`src/rtl/lru_arbiter_if.sv`:
```
// Request/grant bundle between the front-panel requesters and lru_arbiter.
// The master drives requests and the release strobe; the slave (arbiter) answers with grants.
interface lru_arbiter_if #(
   parameter int N = 5
);
   localparam int W = $clog2(N);

   logic [N-1:0] req;
   logic         done;
   logic [N-1:0] gnt;
   logic         busy;
   logic [W-1:0] lru_idx;
   logic         timeout;

   modport master (output req, done, input gnt, busy, lru_idx, timeout);
   modport slave  (input req, done, output gnt, busy, lru_idx, timeout);
endinterface

```
`src/rtl/lru_arbiter.sv`:
```
// Least-recently-used arbiter with a permutation rank table and a one-cycle gap between holders.
// Define LRU_ARB_TIMEOUT_EN to revoke grants held longer than HOLD_MAX prescaler ticks.
module lru_arbiter #(
   parameter int N        = 5,
   parameter int HOLD_MAX = 10
) (
   input  logic clk,
   input  logic rst,
   input  logic tick,
   lru_arbiter_if.slave bus
);
   localparam int W = $clog2(N);

   typedef enum logic [1:0] {IDLE, GRANT, GAP} state_t;

   state_t       state, state_nxt;
   logic [W-1:0] rank     [N];
   logic [W-1:0] rank_nxt [N];
   logic [N-1:0] gnt_q, gnt_nxt;
   logic [W-1:0] lru_q, lru_nxt;
   logic         timeout_q, timeout_nxt;
   logic         win_vld;
   logic [W-1:0] win_idx, win_rank;
   logic         to_hit;

   // Winner is the requester holding the highest rank; ranks are unique so no tie-break is needed.
   always_comb begin
      win_vld  = 1'b0;
      win_idx  = '0;
      win_rank = '0;
      for (int i = 0; i < N; i++) begin
         if (bus.req[i] && (!win_vld || rank[i] > win_rank)) begin
            win_vld  = 1'b1;
            win_idx  = W'(i);
            win_rank = rank[i];
         end
      end
   end

`ifdef LRU_ARB_TIMEOUT_EN
   logic [9:0] hold_cnt, hold_cnt_inc;

   assign hold_cnt_inc = (hold_cnt == 10'd1023) ? hold_cnt : hold_cnt + 10'd1;
   // Fires on the tick that brings the count to HOLD_MAX, so a grant spans at most HOLD_MAX ticks.
   assign to_hit       = tick && (hold_cnt_inc == 10'(HOLD_MAX));

   always_ff @(posedge clk) begin
      if (rst)                   hold_cnt <= '0;
      else if (state != GRANT)   hold_cnt <= '0;
      else if (tick)             hold_cnt <= hold_cnt_inc;
   end
`else
   logic       unused_tick;
   logic [9:0] unused_hold;

   assign unused_tick = tick;
   assign unused_hold = 10'(HOLD_MAX);
   assign to_hit      = 1'b0;
`endif

   always_comb begin
      state_nxt   = state;
      gnt_nxt     = gnt_q;
      timeout_nxt = 1'b0;
      for (int j = 0; j < N; j++) rank_nxt[j] = rank[j];
      case (state)
         IDLE: begin
            if (win_vld) begin
               state_nxt = GRANT;
               gnt_nxt   = N'(1) << win_idx;
               for (int j = 0; j < N; j++) begin
                  if (W'(j) == win_idx)     rank_nxt[j] = '0;
                  else if (rank[j] < win_rank) rank_nxt[j] = rank[j] + W'(1);
               end
            end
         end
         GRANT: begin
            if (bus.done || !(|(bus.req & gnt_q)) || to_hit) begin
               state_nxt   = GAP;
               gnt_nxt     = '0;
               timeout_nxt = to_hit;
            end
         end
         GAP:     state_nxt = IDLE;
         default: begin
            state_nxt = IDLE;
            gnt_nxt   = '0;
         end
      endcase
   end

   always_comb begin
      lru_nxt = '0;
      for (int j = 0; j < N; j++)
         if (rank_nxt[j] == W'(N - 1)) lru_nxt = W'(j);
   end

   always_ff @(posedge clk) begin
      if (rst) begin
         state     <= IDLE;
         gnt_q     <= '0;
         lru_q     <= '0;
         timeout_q <= 1'b0;
         for (int j = 0; j < N; j++) rank[j] <= W'(N - 1 - j);
      end else begin
         state     <= state_nxt;
         gnt_q     <= gnt_nxt;
         lru_q     <= lru_nxt;
         timeout_q <= timeout_nxt;
         for (int j = 0; j < N; j++) rank[j] <= rank_nxt[j];
      end
   end

   assign bus.gnt     = gnt_q;
   assign bus.busy    = |gnt_q;
   assign bus.lru_idx = lru_q;
   assign bus.timeout = timeout_q;
endmodule

```
`src/flat_wrapper.sv`:
```
// flat-port wrapper written by rule: the top's interface ports become plain ports
module lru_arbiter_flat 
#(
   parameter int N        = 5,
   parameter int HOLD_MAX = 10
)
  (clk, rst, tick, bus_req, bus_done, bus_gnt, bus_busy, bus_lru_idx, bus_timeout);
  lru_arbiter_if #(.N(N)) bus_i ();
  input  logic clk;
  input  logic rst;
  input  logic tick;
  input wire logic [$bits(bus_i.req)-1:0] bus_req;
  input wire logic [$bits(bus_i.done)-1:0] bus_done;
  output wire logic [$bits(bus_i.gnt)-1:0] bus_gnt;
  output wire logic [$bits(bus_i.busy)-1:0] bus_busy;
  output wire logic [$bits(bus_i.lru_idx)-1:0] bus_lru_idx;
  output wire logic [$bits(bus_i.timeout)-1:0] bus_timeout;
  assign bus_i.req = bus_req;
  assign bus_i.done = bus_done;
  assign bus_gnt = bus_i.gnt;
  assign bus_busy = bus_i.busy;
  assign bus_lru_idx = bus_i.lru_idx;
  assign bus_timeout = bus_i.timeout;
  lru_arbiter #(.N(N), .HOLD_MAX(HOLD_MAX)) u_core (.clk(clk), .rst(rst), .tick(tick), .bus(bus_i));
endmodule
```
`config.mk`:
```
export PLATFORM = ihp-sg13g2
export DESIGN_NAME = lru_arbiter_flat
export DESIGN_NICKNAME = d
export VERILOG_FILES = /design/src/rtl/lru_arbiter_if.sv /design/src/rtl/lru_arbiter.sv /design/src/flat_wrapper.sv
export SDC_FILE = /design/constraint.sdc
export NUM_CORES = 1
export LEC_CHECK = 0
export ABC_AREA = 1
export BUFFER_PORTS_ARGS = -buffer_cell sg13g2_buf_2
export CAP_MARGIN = 40
export CORE_MARGIN = 20
export CORE_UTILIZATION = 52
export DETAILED_ROUTE_END_ITERATION = 7
export PLACE_DENSITY_LB_ADDON = 0.12
export SYNTH_ARGS = -nofsm -noshare
export SYNTH_HDL_FRONTEND = slang
export SYNTH_SLANG_ARGS = --single-unit
```
`constraint.sdc`:
```
create_clock -name clk -period 4.26 [get_ports clk]
set_clock_uncertainty 0.2 [all_clocks]
set_input_delay 0.639 -clock clk [delete_from_list [all_inputs] [get_ports clk]]
set_output_delay 0.639 -clock clk [all_outputs]
set_load 0.02 [all_outputs]
```
`ihp-sg13g2_excerpts/config.mk`:
```
# Some lines of ihp-sg13g2/config.mk
# A value set with ?= is a default, which the design's own settings replace.
export DONT_USE_CELLS += \
sg13g2_lgcp_1 \
sg13g2_sighold \
sg13g2_slgcp_1 \
sg13g2_dfrbp_2
export CORE_MARGIN ?= 17.5
export PLACE_DENSITY ?= 0.65
export MIN_ROUTING_LAYER    ?= Metal2
export MAX_ROUTING_LAYER    ?= Metal5
```
`ihp-sg13g2_excerpts/tech.lef`:
```
# Some lines of ihp-sg13g2/lef/sg13g2_tech.lef
LAYER Metal2
  TYPE ROUTING ;
  DIRECTION VERTICAL ;
  PITCH 0.48 ;
  WIDTH 0.20 ;
END Metal2
LAYER Metal3
  TYPE ROUTING ;
  DIRECTION HORIZONTAL ;
  PITCH 0.42 ;
  WIDTH 0.20 ;
END Metal3
LAYER Metal4
  TYPE ROUTING ;
  DIRECTION VERTICAL ;
  PITCH 0.48 ;
  WIDTH 0.20 ;
END Metal4
LAYER Metal5
  TYPE ROUTING ;
  DIRECTION HORIZONTAL ;
  PITCH 0.42 ;
  WIDTH 0.20 ;
END Metal5
# Some lines of ihp-sg13g2/lef/sg13g2_stdcell.lef
SITE CoreSite
  CLASS CORE ;
  SIZE 0.48 BY 3.78 ;
END CoreSite
```
`ihp-sg13g2_excerpts/setRC.tcl`:
```
# Some lines of ihp-sg13g2/setRC.tcl
# kohm/um and pF/um, for estimates until the routed wires are extracted.
set_layer_rc -layer Metal2 -resistance 2.53519E-03 -capacitance 1.69121E-04
set_layer_rc -layer Metal3 -resistance 1.54329E-03 -capacitance 1.82832E-04
set_layer_rc -layer Metal4 -resistance 6.31424E-04 -capacitance 1.66454E-04
set_layer_rc -layer Metal5 -resistance 6.84051E-04 -capacitance 8.57431E-05
set_wire_rc -signal -resistance 2.07259E-03 -capacitance 1.73072E-04
set_wire_rc -clock -resistance 2.48603E-03 -capacitance 1.44812E-04
```
`ihp-sg13g2_excerpts/cells.lib`:
```
/* Parts of the Liberty data used for synthesis and timing (excerpt, values as in the source).
   Cells: for some kinds of gate, the type with the most instances after synthesis of run 1. It also
   covers part of the worst setup path after layout of run 1. Delay tables are given for some arcs
   of that path, cut to the rows and columns near its slews and loads. Other cells, attributes and
   tables are omitted. */
/* ihp-sg13g2/lib/sg13g2_stdcell_typ_1p20V_25C.lib */
library (sg13g2_stdcell_typ_1p20V_25C) {
  delay_model : table_lookup;
  capacitive_load_unit (1,pf);
  leakage_power_unit : "1pW";
  time_unit : "1ns";
  voltage_unit : "1V";
  nom_temperature : 25;
  nom_voltage : 1.2;
  operating_conditions (sg13g2_stdcell_typ_1p20V_25C) {
    process : 1;
    temperature : 25;
    voltage : 1.2;
  }
  lu_table_template (TIMING_DELAY_7x7ds1) {
    variable_1 : input_net_transition;
    variable_2 : total_output_net_capacitance;
  }
  cell (sg13g2_a21oi_1) {
    area : 9.072;
    cell_leakage_power : 114.477;
    pin (Y) {
      direction : "output";
      function : "!((A1*A2)+B1)";
      timing () {
        related_pin : "A1";
        timing_sense : negative_unate;
        timing_type : combinational;
        cell_rise (TIMING_DELAY_7x7ds1) {
          index_1 ("0.0186, 0.0966, 0.174");
          index_2 ("0.001, 0.0234");
          values ( \
            "0.0469102, 0.178703", \
            "0.0726478, 0.211162", \
            "0.0867366, 0.238452" \
          );
        }
      }
    }
    pin (A1) {
      direction : "input";
      capacitance : 0.00301392;
      rise_capacitance : 0.00298592;
      fall_capacitance : 0.00304192;
    }
    pin (A2) {
      direction : "input";
      capacitance : 0.00304949;
      rise_capacitance : 0.00309582;
      fall_capacitance : 0.00300316;
    }
    pin (B1) {
      direction : "input";
      capacitance : 0.00287829;
      rise_capacitance : 0.0029488;
      fall_capacitance : 0.00280779;
    }
  }
  cell (sg13g2_buf_2) {
    area : 9.072;
    pin (X) {
      direction : "output";
      function : "A";
      timing () {
        related_pin : "A";
        timing_sense : positive_unate;
        timing_type : combinational;
        cell_fall (TIMING_DELAY_7x7ds1) {
          index_1 ("0.0186, 0.0966, 0.174");
          index_2 ("0.001, 0.0468");
          values ( \
            "0.0610477, 0.122568", \
            "0.0973287, 0.160149", \
            "0.121182, 0.185907" \
          );
        }
      }
    }
    pin (A) {
      direction : "input";
      capacitance : 0.00261926;
      rise_capacitance : 0.002663;
      fall_capacitance : 0.00257552;
    }
  }
  cell (sg13g2_dfrbpq_1) {
    area : 48.9888;
    cell_leakage_power : 510.516;
    pin (Q) {
      direction : "output";
      function : "IQ";
    }
    pin (CLK) {
      direction : "input";
      capacitance : 0.00276968;
      rise_capacitance : 0.00296935;
      fall_capacitance : 0.00253673;
    }
    pin (D) {
      direction : "input";
      capacitance : 0.00141962;
      rise_capacitance : 0.00140953;
      fall_capacitance : 0.00142972;
    }
    pin (RESET_B) {
      direction : "input";
      capacitance : 0.00508666;
      rise_capacitance : 0.00509659;
      fall_capacitance : 0.00507838;
    }
    ff (IQ,IQN) {
      clear : "RESET_B'";
      clocked_on : "CLK";
      next_state : "D";
    }
  }
  cell (sg13g2_inv_1) {
    area : 5.4432;
    cell_leakage_power : 63.0032;
    pin (Y) {
      direction : "output";
      function : "!(A)";
    }
    pin (A) {
      direction : "input";
      capacitance : 0.00286745;
      rise_capacitance : 0.0029192;
      fall_capacitance : 0.00281571;
    }
  }
  cell (sg13g2_nand2_1) {
    area : 7.2576;
    cell_leakage_power : 81.2456;
    pin (Y) {
      direction : "output";
      function : "!(A*B)";
    }
    pin (A) {
      direction : "input";
      capacitance : 0.00288593;
      rise_capacitance : 0.00292764;
      fall_capacitance : 0.00284422;
    }
    pin (B) {
      direction : "input";
      capacitance : 0.00297812;
      rise_capacitance : 0.00309603;
      fall_capacitance : 0.0028602;
    }
  }
  cell (sg13g2_nand2_2) {
    area : 10.8864;
    pin (Y) {
      direction : "output";
      function : "!(A*B)";
      timing () {
        related_pin : "A";
        timing_sense : negative_unate;
        timing_type : combinational;
        cell_fall (TIMING_DELAY_7x7ds1) {
          index_1 ("0.0186, 0.0966, 0.174");
          index_2 ("0.001, 0.0468");
          values ( \
            "0.027759, 0.128487", \
            "0.0486642, 0.169885", \
            "0.0604594, 0.205843" \
          );
        }
      }
    }
    pin (A) {
      direction : "input";
      capacitance : 0.00559162;
      rise_capacitance : 0.00568422;
      fall_capacitance : 0.00549903;
    }
    pin (B) {
      direction : "input";
      capacitance : 0.00571313;
      rise_capacitance : 0.00595231;
      fall_capacitance : 0.00547395;
    }
  }
  cell (sg13g2_nor2_1) {
    area : 7.2576;
    cell_leakage_power : 82.9235;
    pin (Y) {
      direction : "output";
      function : "!(A+B)";
    }
    pin (A) {
      direction : "input";
      capacitance : 0.00304068;
      rise_capacitance : 0.00301218;
      fall_capacitance : 0.00306918;
    }
    pin (B) {
      direction : "input";
      capacitance : 0.00291906;
      rise_capacitance : 0.00299277;
      fall_capacitance : 0.00284534;
    }
  }
  cell (sg13g2_nor2b_1) {
    area : 9.072;
    pin (Y) {
      direction : "output";
      function : "!(A+!B_N)";
      timing () {
        related_pin : "A";
        timing_sense : negative_unate;
        timing_type : combinational;
        cell_rise (TIMING_DELAY_7x7ds1) {
          index_1 ("0.0186, 0.0966, 0.174");
          index_2 ("0.001, 0.0234, 0.039");
          values ( \
            "0.035322, 0.168088, 0.258256", \
            "0.0582541, 0.20336, 0.293643", \
            "0.0706163, 0.236802, 0.328509" \
          );
        }
      }
    }
    pin (A) {
      direction : "input";
      capacitance : 0.00292348;
      rise_capacitance : 0.00299738;
      fall_capacitance : 0.00284958;
    }
    pin (B_N) {
      direction : "input";
      capacitance : 0.00226593;
      rise_capacitance : 0.00229613;
      fall_capacitance : 0.00223574;
    }
  }
}
```
After elaboration in Yosys (flattened, before gate mapping). Memories as Yosys holds them, arrays and structs flattened. Cells that the tools add are included. W data, S select, Z words.

Bits of input ports: 9. RAM bits: 15. Output and inout port bits: 10. Memories: 1. Flip-flop bits (word level): 10. Memory bits (read-only): 0. Logic and storage cells: 104. Bits in latches: 0.

Memories: u_core.rank (words 5, width 3, rd ports 5, clocked after Yosys merged registers in 0, write ports 5, line lru_arbiter.sv:17) `logic [W-1:0] rank [N];`.

Order comparisons: 9. Shift operators: 1. Bitwise operators: 7. Multipliers: 0. Mux-type cells: 44. Add/subtract/negate cells: 5. Equality and inequality tests: 12. Reduce and logical (&&, ||, !) cells: 21. Divide/modulo/power cells: 0.

Operators by type and width (number): $mux W3 (22); $mux W15 (2); $add A3 B1 Y3 const B (5); $lt A3 B3 Y1 (5); $pmux W5 S3 (1); $eq A3 B3 Y1 const B (4); $gt A3 B3 Y1 (4); $mux W2 (6); $mux W1 (10); $mux W5 (2); $reduce_or A5 Y1 (2); $eq A2 B3 Y1 const A (2); $and A5 B5 Y5 (1); $logic_not A1 Y1 (5); $logic_or A1 B1 Y1 (5); $or A1 B1 Y1 (5); $shl A1 B3 Y5 const A (1); $logic_and A1 B1 Y1 (4); $ne A2 B1 Y1 const B (2); $pmux W2 S2 (1); $eq A1 B3 Y1 const A (1); $eq A3 B3 Y1 const A (1); $logic_not A3 Y1 (1); $reduce_and A3 Y1 (1); other kinds (6) (6).

Depth between registers and ports, before layout. Gate-level depths: netlist of run 1. An unclocked memory read counts as a cell.

Depth after elaboration: 28. Mapped depth: 42. Depth with buffers taken out: 42.

Worst setup path before layout of run 1. OpenSTA, ideal clock, no wires.

Kind: input to register. From: in bus_req[0]. To: reg u_core.lru_q[0], in the netlist u_core.bus.lru_idx[0]. Buffers on the path: 0. Path slack: 1065 ps. Setup time: 122 ps. Data required time: 3938 ps. Data arrival time: 2873 ps. Stages on the path: 36. Cell sequence: nand2_2 nor2_1 nor2_1 nand2_1 nand2_2 nand2_2 nand2_1 nand2_2 nor2b_1 nor2_1 nand2_1 nand2_2 nand2_2 nand2_1 nand2_2 nor2b_1 nor2_1 nand2_1 nand2_2 nand2_2 nand2b_2 nand3_1 nor2b_1 nand2_1 nand3_1 nand2_2 nand2_2 nand2_2 nand2_2 a21oi_1 nand3_1 xnor2_1 nor2_2 nand2b_2 nand2_1 a21oi_1.

Longest elaborated chain between the ends: 26. Elaborated cells between the ends (all ways): 56. Those cells by class: 8 x order compare; 8 x eq/ne; 27 x mux; 13 x reduce/logical.

RTL lines: start: declaration (line flat_wrapper.sv:12) `input wire logic [$bits(bus_i.req)-1:0] bus_req;`; $mux W3 or $mux W1 (tied branches) (line lru_arbiter.sv:32) `if (bus.req[i] && (!win_vld || rank[i] > win_rank)) begin`; $gt A3 B3 Y1 or $logic_not A1 Y1 (tied branches) (line lru_arbiter.sv:32); $logic_or A1 B1 Y1 (line lru_arbiter.sv:32); $logic_and A1 B1 Y1 (line lru_arbiter.sv:32); $mux W3 or $mux W1 (tied branches) (line lru_arbiter.sv:32); $gt A3 B3 Y1 or $logic_not A1 Y1 (tied branches) (line lru_arbiter.sv:32); $logic_or A1 B1 Y1 (line lru_arbiter.sv:32); $logic_and A1 B1 Y1 (line lru_arbiter.sv:32); (+9 left out); $lt A3 B3 Y1 (line lru_arbiter.sv:73) `else if (rank[j] < win_rank) rank_nxt[j] = rank[j] + W'(1);`; $mux W3 (line lru_arbiter.sv:73); $mux W3 (line lru_arbiter.sv:72) `if (W'(j) == win_idx) rank_nxt[j] = '0;`; $mux W15 * (line lru_arbiter.sv:68) `if (win_vld) begin`; $mux W15 * (line lru_arbiter.sv:66) `case (state)`; $eq A3 B3 Y1 (line lru_arbiter.sv:95) `if (rank_nxt[j] == W'(N - 1)) lru_nxt = W'(j);`; $mux W1 (line lru_arbiter.sv:95); $mux W2 (2 in series) (line lru_arbiter.sv:95); end signal: assignment (line lru_arbiter.sv:108) `lru_q <= lru_nxt;`; end: declaration (line lru_arbiter.sv:20) `logic [W-1:0] lru_q, lru_nxt;`.

Mark *: on every way between the ends. The rest lies on a longest branch, timed or not. A chain may end at the register's enable or synchronous reset.

Worst setup path after layout of run 1. Ends and elaborated chain as after synthesis.

Cells and area after synthesis of run 1, for the excerpt's cell types.
Cells by type: nand2_1 (number 60, area of all instances 435.5 um2); inv_1 (number 36, area of all instances 196.0 um2); nor2_1 (number 32, area of all instances 232.2 um2); dfrbpq_1 (number 25, area of all instances 1224.7 um2); nand2_2 (number 19, area of all instances 206.8 um2); a21oi_1 (number 16, area of all instances 145.2 um2); nor2b_1 (number 9, area of all instances 81.6 um2); other types (19) (number 81, area of all instances 812.8 um2); all cells (number 278, area of all instances 3334.8 um2).

Slew, load and delay along the final worst setup path of run 1. Loads are pin plus wire capacitance. Wire resistance can move a delay away from a plain table lookup.

Kind: input to register. Input arrival: 0.6390 ns.

Arc by arc: buf_2 (arc A->X, transitions fall->fall, input wire delay 0.0000 ns, input slew 0.0001 ns, fanout 6, output load 0.0384 pF, arc delay 0.1019 ns, output arrival 0.7410 ns); nand2_1 (arc B->Y, transitions fall->rise, input wire delay 0.0007 ns, input slew 0.0704 ns, fanout 2, output load 0.0065 pF, arc delay 0.0622 ns, output arrival 0.8038 ns); nand2_1 (arc A->Y, transitions rise->fall, input wire delay 0.0000 ns, input slew 0.0478 ns, fanout 1, output load 0.0042 pF, arc delay 0.0531 ns, output arrival 0.8570 ns); nand2_1 (arc B->Y, transitions fall->rise, input wire delay 0.0000 ns, input slew 0.0470 ns, fanout 1, output load 0.0043 pF, arc delay 0.0461 ns, output arrival 0.9031 ns); nand2_1 (arc B->Y, transitions rise->fall, input wire delay 0.0000 ns, input slew 0.0354 ns, fanout 1, output load 0.0063 pF, arc delay 0.0629 ns, output arrival 0.9660 ns); nand2_2 (arc A->Y, transitions fall->rise, input wire delay 0.0001 ns, input slew 0.0506 ns, fanout 4, output load 0.0178 pF, arc delay 0.0559 ns, output arrival 1.0219 ns); nand2_2 (arc A->Y, transitions rise->fall, input wire delay 0.0002 ns, input slew 0.0522 ns, fanout 5, output load 0.0227 pF, arc delay 0.0885 ns, output arrival 1.1106 ns); nand2_1 (arc A->Y, transitions fall->rise, input wire delay 0.0002 ns, input slew 0.0811 ns, fanout 1, output load 0.0080 pF, arc delay 0.0650 ns, output arrival 1.1758 ns); nand2_2 (arc A->Y, transitions rise->fall, input wire delay 0.0001 ns, input slew 0.0521 ns, fanout 3, output load 0.0126 pF, arc delay 0.0645 ns, output arrival 1.2403 ns); nor2b_1 (arc A->Y, transitions fall->rise, input wire delay 0.0001 ns, input slew 0.0528 ns, fanout 1, output load 0.0043 pF, arc delay 0.0657 ns, output arrival 1.3061 ns); nor2_1 (arc A->Y, transitions rise->fall, input wire delay 0.0000 ns, input slew 0.0586 ns, fanout 1, output load 0.0036 pF, arc delay 0.0458 ns, output arrival 1.3520 ns); nand2_1 (arc A->Y, transitions fall->rise, input wire delay 0.0000 ns, input slew 0.0294 ns, fanout 1, output load 0.0063 pF, arc delay 0.0414 ns, output arrival 1.3934 ns); (+13 left out); nand3_1 (arc B->Y, transitions rise->fall, input wire delay 0.0001 ns, input slew 0.0511 ns, fanout 1, output load 0.0079 pF, arc delay 0.1070 ns, output arrival 2.3871 ns); nand2_2 (arc A->Y, transitions fall->rise, input wire delay 0.0001 ns, input slew 0.0882 ns, fanout 4, output load 0.0189 pF, arc delay 0.0712 ns, output arrival 2.4584 ns); nand2_2 (arc A->Y, transitions rise->fall, input wire delay 0.0002 ns, input slew 0.0722 ns, fanout 5, output load 0.0305 pF, arc delay 0.1160 ns, output arrival 2.5746 ns); nand2_2 (arc A->Y, transitions fall->rise, input wire delay 0.0002 ns, input slew 0.1066 ns, fanout 1, output load 0.0063 pF, arc delay 0.0509 ns, output arrival 2.6257 ns); nand2_2 (arc A->Y, transitions rise->fall, input wire delay 0.0001 ns, input slew 0.0393 ns, fanout 8, output load 0.0377 pF, arc delay 0.1176 ns, output arrival 2.7434 ns); a21oi_1 (arc A1->Y, transitions fall->rise, input wire delay 0.0011 ns, input slew 0.1225 ns, fanout 3, output load 0.0124 pF, arc delay 0.1498 ns, output arrival 2.8942 ns); nand4_1 (arc D->Y, transitions rise->fall, input wire delay 0.0001 ns, input slew 0.1369 ns, fanout 2, output load 0.0085 pF, arc delay 0.1793 ns, output arrival 3.0736 ns); nand2_1 (arc A->Y, transitions fall->rise, input wire delay 0.0001 ns, input slew 0.1328 ns, fanout 2, output load 0.0087 pF, arc delay 0.0816 ns, output arrival 3.1553 ns); nand3_1 (arc A->Y, transitions rise->fall, input wire delay 0.0001 ns, input slew 0.0637 ns, fanout 1, output load 0.0035 pF, arc delay 0.0744 ns, output arrival 3.2297 ns); nor2b_1 (arc A->Y, transitions fall->rise, input wire delay 0.0000 ns, input slew 0.0597 ns, fanout 1, output load 0.0114 pF, arc delay 0.1118 ns, output arrival 3.3416 ns); nand2_1 (arc A->Y, transitions rise->fall, input wire delay 0.0002 ns, input slew 0.1134 ns, fanout 1, output load 0.0036 pF, arc delay 0.0692 ns, output arrival 3.4110 ns); a21oi_1 (arc A1->Y, transitions fall->rise, input wire delay 0.0000 ns, input slew 0.0489 ns, fanout 1, output load 0.0040 pF, arc delay 0.0747 ns, output arrival 3.4858 ns).

Data arrival time: 3.4858 ns. Data required time: 4.1284 ns. Path slack: 0.6426 ns.

==> flow_summary.ini, run 1 <==
[run_status]
outcome = completed

[logic_synthesis]
synthMuxAreaShare_pct = 0
synthCells = 278
synthXorXnorAreaFrac_pct = 2.18
synth_compound_area_share_pct = 8.60
ys_ff_latch = 25
synth_comb_area_leader = simple AND/OR/NAND/NOR gates
syn_avg_cell_area_um2 = 12.0
ys_seq_area_share_pct = 36.7
syn_area_um2 = 3330
synth-simple-area-share_pct = 45.3
ys_types = 26
ys_warn_count = 1

[detailed_routing]
drt-total-wl_mm = 5.98
vias_per_cell = 5.28
route.metal4.wl_um = 101
wl_metal2_mm = 3.15
vias = 1716
drc = 0
wl_metal3_mm = 2.73
wl_per_cell_um = 18.4
drtIter0Drc = 59
drtAntennaViolNets = 0
drt-pass1-iter-count = 4

[layout]
fin_nets = 333
fin_util_pct = 62.0
syn2layout_area_growth_pct = 12.0
drive_gt1_share_pct = 14.5
diodes = 0

[floorplanning]
tap_cells = 0
fp.dieW_um = 120
die_area_um2 = 14400
pin_count = 19
std_cell_rows = 20
start_util_pct = 55.4
fp.coreArea_um2 = 6020
die_h_um = 120

[timing]
rsz0062_at_grt = false
period_needed_ns = 3.62
timing_hold_violations_final = 0
fmax_mhz = 276
whs_ns = 0.129
setup_violations = 0
timing.final.max_slew_violations = 0
max_slew_margin_pct = 92.0
tightest_slew_ns = 0.201
fin_setup_tns_ns = 0
fanout_violations = 0
finalCritPeriodShare_pct = 84.9

[global_routing]
grt.total_usage_pct = 6.18
grt_max_degree = 9
grt_pass1_wl_mm = 10.1
antenna_found_initial = 0
grt_remaining_overflow = 0
grt_pass1_vias = 1804

[job]
cap_viol_max_count = 0

[clocking]
cts_setup_buffers = 0
clk_pin_slew_ns = 0.05
holdBufCountCts = 0
ctsRootBufferMaster = buf_4
clk_latency_ns = 0.20
cts_tree = done
htree_levels = 2
ctsLongestPathBuffers = 2
numClockSinks = 25
cts_resized = 0
numCtsBuffers = 5

[placement]
globalplace.congestion = 0.501
port_buffers = 16
dp_hpwl_mm = 4.97

[critical_path]
crit_start = bus_req[0]
critPathRequiredTime_ns = 4.13
arrival_ns = 3.49
crit_buf_inv = 1
crit_top_cell = nand2_2
worst-path-max-fanout = 8
cpLargestDelayFamily = simple AND/OR/NAND/NOR gates
cp-start-kind = input port
cp_slowest_cell = nand4_1
end_kind = flop
worstSetupPathType = in2reg
timing.rr.start = u_core.rank[0][1]$_SDFFE_PP0P_
slowest_delay_ns = 0.18

[min_path]
min-delay-start = u_core.rank[0][0]$_SDFFE_PP0P_
min-delay-path-class = reg2reg

[power]
leakage_nw = 153
pwr_density_cell_nw_per_um2 = 283
ir_drop_v = 0.00601
## worst register-to-register path, delay by kind of cell (launching register included)
family          cells  stage delay [ns]
compound gates      2             0.22
simple gates       33             2.52
flops               1             0.26
## cell type report
cell class,instances,area [um2]
repair buffers,18,160
clock inverters,3,16.3
clock buffers,5,72.6
fillers,359,2290
tie cells,26,189
inverters,37,203
multi-input cells,211,1870
flip-flops and latches,25,1220
## logic make-up (layout without fill, tap and decap cells)
family,count (synthesis),after routing
DFF,25,25
buffers and inverters,40,63
AOI/OAI and AO/OA,30,30
other,2,26
xor gates and xnor gates,5,5
and+or+nand+nor,176,176
## worst paths after layout
path	end	cells after the start	slack (ns)
worst min register to register	u_core.rank[0][0]$_SDFFE_PP0P_	2	0.13
worst max-delay path	u_core.bus.lru_idx[0]$_SDFF_PP0_	37	0.64
worst min-delay path	u_core.rank[0][0]$_SDFFE_PP0P_	2	0.13
worst max register to register	u_core.bus.lru_idx[0]$_SDFF_PP0_	35	0.93
## state kept, by name (all words and copies together) (netlist names)
signal / flops
u_core.bus.gnt: 5
u_core.bus.lru_idx: 3
u_core.state: 2
u_core.rank: 15
## per-stage QoR
| stage | setup slack (ns) | power [mW] | area [um2] | std cells |
|---|---|---|---|---|
| finish | 0.643 | 1.06 | 3740 | 325 |
| global route | 0.185 | 1.15 | 3740 | 325 |
| CTS | 0.641 | 1.06 | 3740 | 325 |
| detailed placement | 0.452 | 0.960 | 3650 | 317 |
| global placement | 0.500 | 0.946 | 3650 | 317 |
| floorplan | 1.06 | 0.847 | 3510 | 302 |
## report_power, final
part	total (mW)	internal, mW	switching [mW]
combinational	0.528	0.200	0.328
clock	0.0972	0.0455	0.0516
sequential	0.433	0.394	0.0386
## layer usage
layer / track usage [%] / up-vias / part of all wire [%]
Metal5: 0 / - / 0
Metal2: 15.1 / 730 / 53
Metal3: 10.2 / 19 / 46
Metal1: - / 967 / -
Metal4: 0 / 0 / 1.7
## synth_stat cells, drive strengths merged
master	number	area share, %
nand3	28	7.6
nor2b	9	2.4
a22oi	1	0.33
tiehi	1	0.22
a21o	2	0.76
xor2	1	0.44
tielo	1	0.22
nand4	4	1.3
dfrbpq	25	37
o21ai	10	2.7
nand2	79	19
a221oi	1	0.44
and3	4	1.5
nor2	35	7.9
nand3b	1	0.38
inv	37	6.1
nand2b	7	2.4
buf	3	0.65
nor3	7	1.9
xnor2	4	1.7
and2	2	0.54
a21oi	16	4.4
## placed cells by master (no fill, tap or decap), types with 3 or more instances in the layout
cell / synthesis / routed
nand2_1: 60 / 60
inv_1: 36 / 39
nor2_1: 32 / 32
nand3_1: 28 / 28
dfrbpq_1: 25 / 25
tiehi: 1 / 25
nand2_2: 19 / 19
a21oi_1: 16 / 16
buf_2: 0 / 16
o21ai_1: 10 / 10
nor2b_1: 9 / 9
nor3_1: 7 / 7
buf_4: 0 / 5
nand2b_1: 4 / 4
xnor2_1: 4 / 4
nand4_1: 4 / 4
and3_1: 4 / 4
nand2b_2: 3 / 3
nor2_2: 3 / 3
Note: power is estimated with default switching activity, not from simulation.
==> run 2, diff against run 1 <==
Clock period 4.26 ns to 3.5 ns, I/O delays scaled along.
==> run 2 against run 1 <==
  * Sequential share of layout area fell by 4.5 points
  * First-iteration DRC count grew 31%
  * Die area stayed put
  * Sequential cell count is the same
  * Cell area grew 16%
==> flow_summary.ini, run 2 (synthesized netlist as in run 1, its figures left out) <==
[run_status]
outcome = completed

[critical_path]
timing.rr.start = u_core.rank[0][1]$_SDFFE_PP0P_
cp-start-kind = input port
critPathRequiredTime_ns = 3.37
slowest_delay_ns = 0.16
crit_start = bus_req[0]
worst-path-max-fanout = 6
end_kind = flop
cp_slowest_cell = nand4_1
crit_buf_inv = 2
arrival_ns = 3.26
cpLargestDelayFamily = simple AND/OR/NAND/NOR gates
worstSetupPathType = in2reg
crit_top_cell = nand2_2
ff2ff_setup_slack_ns = 0.20

[clocking]
numCtsBuffers = 5
numClockSinks = 25
ctsLongestPathBuffers = 2
ctsRootBufferMaster = buf_4
cts_tree = done
htree_levels = 2
clk_latency_ns = 0.20
clk_pin_slew_ns = 0.05

[timing]
whs_ns = 0.122
setup_slack_ns = 0.116
rsz0062_at_grt = true
tightest_slew_ns = 0.203
period_needed_ns = 3.38
fanout_violations = 0
timing_hold_violations_final = 0
max_slew_margin_pct = 91.9
fmax_mhz = 295
setup_violations = 0
finalCritPeriodShare_pct = 96.7
timing.final.max_slew_violations = 0

[detailed_routing]
wl_metal3_mm = 2.95
drtIter0Drc = 77
wl_metal2_mm = 3.61
drt-total-wl_mm = 6.76
wl_per_cell_um = 17.6
vias = 1982
route.metal4.wl_um = 193
drc = 0
drtAntennaViolNets = 0
drt-pass1-iter-count = 4
vias_per_cell = 5.16

[power]
ir_drop_v = 0.00288
p_sw_uw = 605
p_int_uw = 922
power_frac_seq_pct = 34.7
total_power_mw = 1.53
pwr_density_cell_nw_per_um2 = 352
pwr-share-comb_pct = 57.4
swShare_pct = 39.6
p_clk_share_pct = 7.9
leakage_nw = 123

[layout]
fin_area_um2 = 4340
largest_register_ffs = 15
drive_gt1_share_pct = 22.1
regMostFlops = u_core.rank
fin_nets = 392
syn2layout_area_growth_pct = 30.0
final_common_cell = buf_1
fill_cells = 328
diodes = 0
fin_util_pct = 72.0
layout_common_cells = buf_1 (58), nand2_1 (43), inv_1 (36), nand2_2 (36), nand3_1 (28)

[placement]
port_buffers = 16
dp_slack_ns = -0.0916
dp_hpwl_mm = 5.21
globalplace.congestion = 0.499
placed_cell_area_um2 = 3950

[floorplanning]
fp.dieW_um = 120
tap_cells = 0
std_cell_rows = 20
die_area_um2 = 14400
fp.coreArea_um2 = 6020
pin_count = 19
die_h_um = 120
start_util_pct = 55.4

[job]
cap_viol_max_count = 0

[global_routing]
grt_remaining_overflow = 0
grt_pass1_vias = 1959
grt_max_degree = 9
antenna_found_initial = 0
grt.total_usage_pct = 6.69
grt_pass1_wl_mm = 10.9

[min_path]
min-delay-path-class = reg2reg
min-delay-start = u_core.rank[0][0]$_SDFFE_PP0P_
-- run 2: changes by cell type in the layout (fill, tap and decap cells not counted), moves of 8 or more --
cell,previous run,this run
nor2_1,32,24
nor2_2,3,11
buf_1,2,58
nand2_2,19,36
nand2_1,60,43
-- run 2: cell type report --
cell class	instances	area, um2	share of cell area (%)
multi-input combinational	211	2000	46.0
sequential	25	1220	28.2
timing repair buffer	77	630	14.5
inverter	37	209	4.81
tie	26	189	4.35
clock buffer	5	72.6	1.67
clock inverter	3	16.3	0.377
-- run 2: timing repair --
item	CTS	global route
resized for setup	0	40
endpoints found under the setup margin	0	17
setup buffers	0	18
hold buffers	0	0
-- run 2: tightest hold or removal path: stages (launching register included) --
cell	delay (ns)
dfrbpq_1	0.20
a21oi_1	0.05
nor3_1	0.03
-- run 2: per-layer routing --
metal / GRT usage, % / part of all wire, % / up-vias
Metal5: 0 / 0 / -
Metal4: 0 / 2.9 / 0
Metal3: 10.7 / 44 / 34
Metal2: 16.8 / 53 / 862
Metal1: - / - / 1086
-- run 2: path summary, 6_finish.rpt --
path	end	cells past startpoint
worst max-delay path	u_core.bus.lru_idx[0]$_SDFF_PP0_	41
worst min-delay path	u_core.rank[0][0]$_SDFFE_PP0P_	2
worst max register to register	u_core.bus.lru_idx[0]$_SDFF_PP0_	39
worst min register to register	u_core.rank[0][0]$_SDFFE_PP0P_	2
-- run 2: power groups by stage --
stage	combinational (mW)	sequential (mW)	clock [mW]
after global routing	0.975	0.536	0.137
final	0.877	0.530	0.121
after detailed placement	0.743	0.532	0
after global placement	0.723	0.531	0
after CTS	0.749	0.526	0.125
after floorplan	0.505	0.526	0
-- run 2: through the flow --
step,TNS (ns),instances
3_3_place_gp,-0.0577,359
3_5_place_dp,-0.315,359
5_1_grt,-0.610,384
4_1_cts,0,367
2_1_floorplan,0,302
6_report,0,384
==> run 3, diff against run 2 <==
Settings changed: PLACE_DENSITY set to 0.76, PLACE_DENSITY_LB_ADDON 0.12 to unset, REMOVE_ABC_BUFFERS set to 1, SKIP_LAST_GASP set to 1.
==> run 3 against run 2 <==
  * Worst hold slack barely moved
  * Sequential power hardly changed
  * Via count fell by 0.86%
  * Routed wire length up 0.89%
  * Maximum frequency is 0.76% lower
  * Worst setup slack got worse by 0.026 ns
  * Cell area grew 0.50%
  * Global-route usage shrank 0.35 points
  * Utilization up 0.36 points
  * Non-clock buffer count rose by 1
  * Critical path type unchanged
  * Largest cell class unchanged
  * Highest routed layer is now Metal5
==> flow_summary.ini, run 3 (synthesized netlist as in run 1, its figures left out) <==
[layout]
final_common_cell = buf_1
largest_register_ffs = 15
fin_nets = 393
syn2layout_area_growth_pct = 30.7
fill_cells = 337
diodes = 0
regMostFlops = u_core.rank
layout_common_cells = buf_1 (61), nand2_1 (41), nand2_2 (38), inv_1 (36), nand3_1 (28)
drive_gt1_share_pct = 22.9

[detailed_routing]
route.metal4.wl_um = 253
dr.max_layer_used = Metal5
drt-pass1-iter-count = 4
wl_metal3_mm = 2.87
drtIter0Drc = 69
drtAntennaViolNets = 0
vias_per_cell = 5.10
drt-total-wl_mm = 6.82
drc = 0
wl_metal2_mm = 3.65
vias = 1965
wl_per_cell_um = 17.7

[placement]
globalplace.congestion = 0.490
dp_hpwl_mm = 5.31
port_buffers = 16
dp_slack_ns = -0.106

[timing]
setup_violations = 0
max_slew_margin_pct = 92.5
setup_slack_ns = 0.0897
fin_setup_tns_ns = 0
timing.final.max_slew_violations = 0
rsz0062_at_grt = true
fmax_mhz = 293
whs_ns = 0.122
timing_hold_violations_final = 0
tightest_slew_ns = 0.187
fanout_violations = 0
period_needed_ns = 3.41
finalCritPeriodShare_pct = 97.4

[floorplanning]
tap_cells = 0
pin_count = 19
die_h_um = 120
fp.dieW_um = 120
start_util_pct = 55.4
std_cell_rows = 20
die_area_um2 = 14400
fp.coreArea_um2 = 6020

[critical_path]
end_kind = flop
critPathRequiredTime_ns = 3.37
worst-path-max-fanout = 5
worstSetupPathType = in2reg
crit_top_cell = nand2_2
ff2ff_setup_slack_ns = 0.20
cp_slowest_cell = o21ai_1
rr_worst_depth = 39
slowest_delay_ns = 0.17
cp-start-kind = input port
arrival_ns = 3.28

[run_status]
outcome = completed

[clocking]
holdBufCountCts = 0
numClockSinks = 25
cts_tree = done
clk_latency_ns = 0.19
ctsRootBufferMaster = buf_4
numCtsBuffers = 5
clk_pin_slew_ns = 0.05
ctsLongestPathBuffers = 2
htree_levels = 2

[global_routing]
grt_max_degree = 9
grt_remaining_overflow = 0
grt_pass1_wl_mm = 10.5
antenna_found_initial = 0
grt_pass1_vias = 1912
grt.total_usage_pct = 6.34

[power]
leakage_nw = 119
pwr_density_cell_nw_per_um2 = 353
ir_drop_v = 0.00515
total_power_mw = 1.54

[min_path]
min-delay-path-class = reg2reg
whs_path_depth = 2

[job]
cap_viol_max_count = 0
## run 3: area by class of cell
type,count,area (um2),share of cell area (%)
inverter,37,209,4.79
multi-input combinational,211,2010,46.2
clock inverter,3,16.3,0.375
sequential,25,1220,28.1
timing repair buffer,78,633,14.5
tie,26,189,4.33
clock buffer,5,72.6,1.67
## run 3: timing repair
| item | CTS | global route |
|---|---|---|
| gates resized for setup | 0 | 44 |
| setup buffers | 0 | 20 |
| endpoints found under the setup margin | 0 | 15 |
## run 3: where the power goes
group / switching (mW) / internal (mW)
Combinational: 0.502 / 0.387
Sequential: 0.0500 / 0.479
Clock: 0.0650 / 0.0555
Total: 0.617 / 0.921
## run 3: path summary, 6_finish.rpt
path / startpoint / end
max reg2reg: u_core.rank[0][1]$_SDFFE_PP0P_ / u_core.bus.lru_idx[0]$_SDFF_PP0_
max: bus_req[0] / u_core.bus.lru_idx[0]$_SDFF_PP0_
min reg2reg: u_core.rank[0][0]$_SDFFE_PP0P_ / u_core.rank[0][0]$_SDFFE_PP0P_
min: u_core.rank[0][0]$_SDFFE_PP0P_ / u_core.rank[0][0]$_SDFFE_PP0P_
## run 3: layer usage
metal / up-vias / track usage [%]
Metal1: 1091 / -
Metal2: 816 / 15.9
Metal3: 54 / 10.0
Metal4: 4 / 0.0336
Metal5: - / 0.128
## run 3: critical path, delay by kind of cell
kind                   cells  cell delay, ns
and+or+nand+nor           35            2.34
AOI/OAI and AO/OA          2            0.25
buffers and inverters      2            0.15
## run 3: metrics by stage
step           util [%]  cell area [um2]  instances
2_1_floorplan         -             3490        299
3_3_place_gp       66.0             3970        362
3_5_place_dp       66.0             3970        362
4_1_cts            67.4             4060        370
5_1_grt            72.3             4360        385
6_report           72.3             4360        385
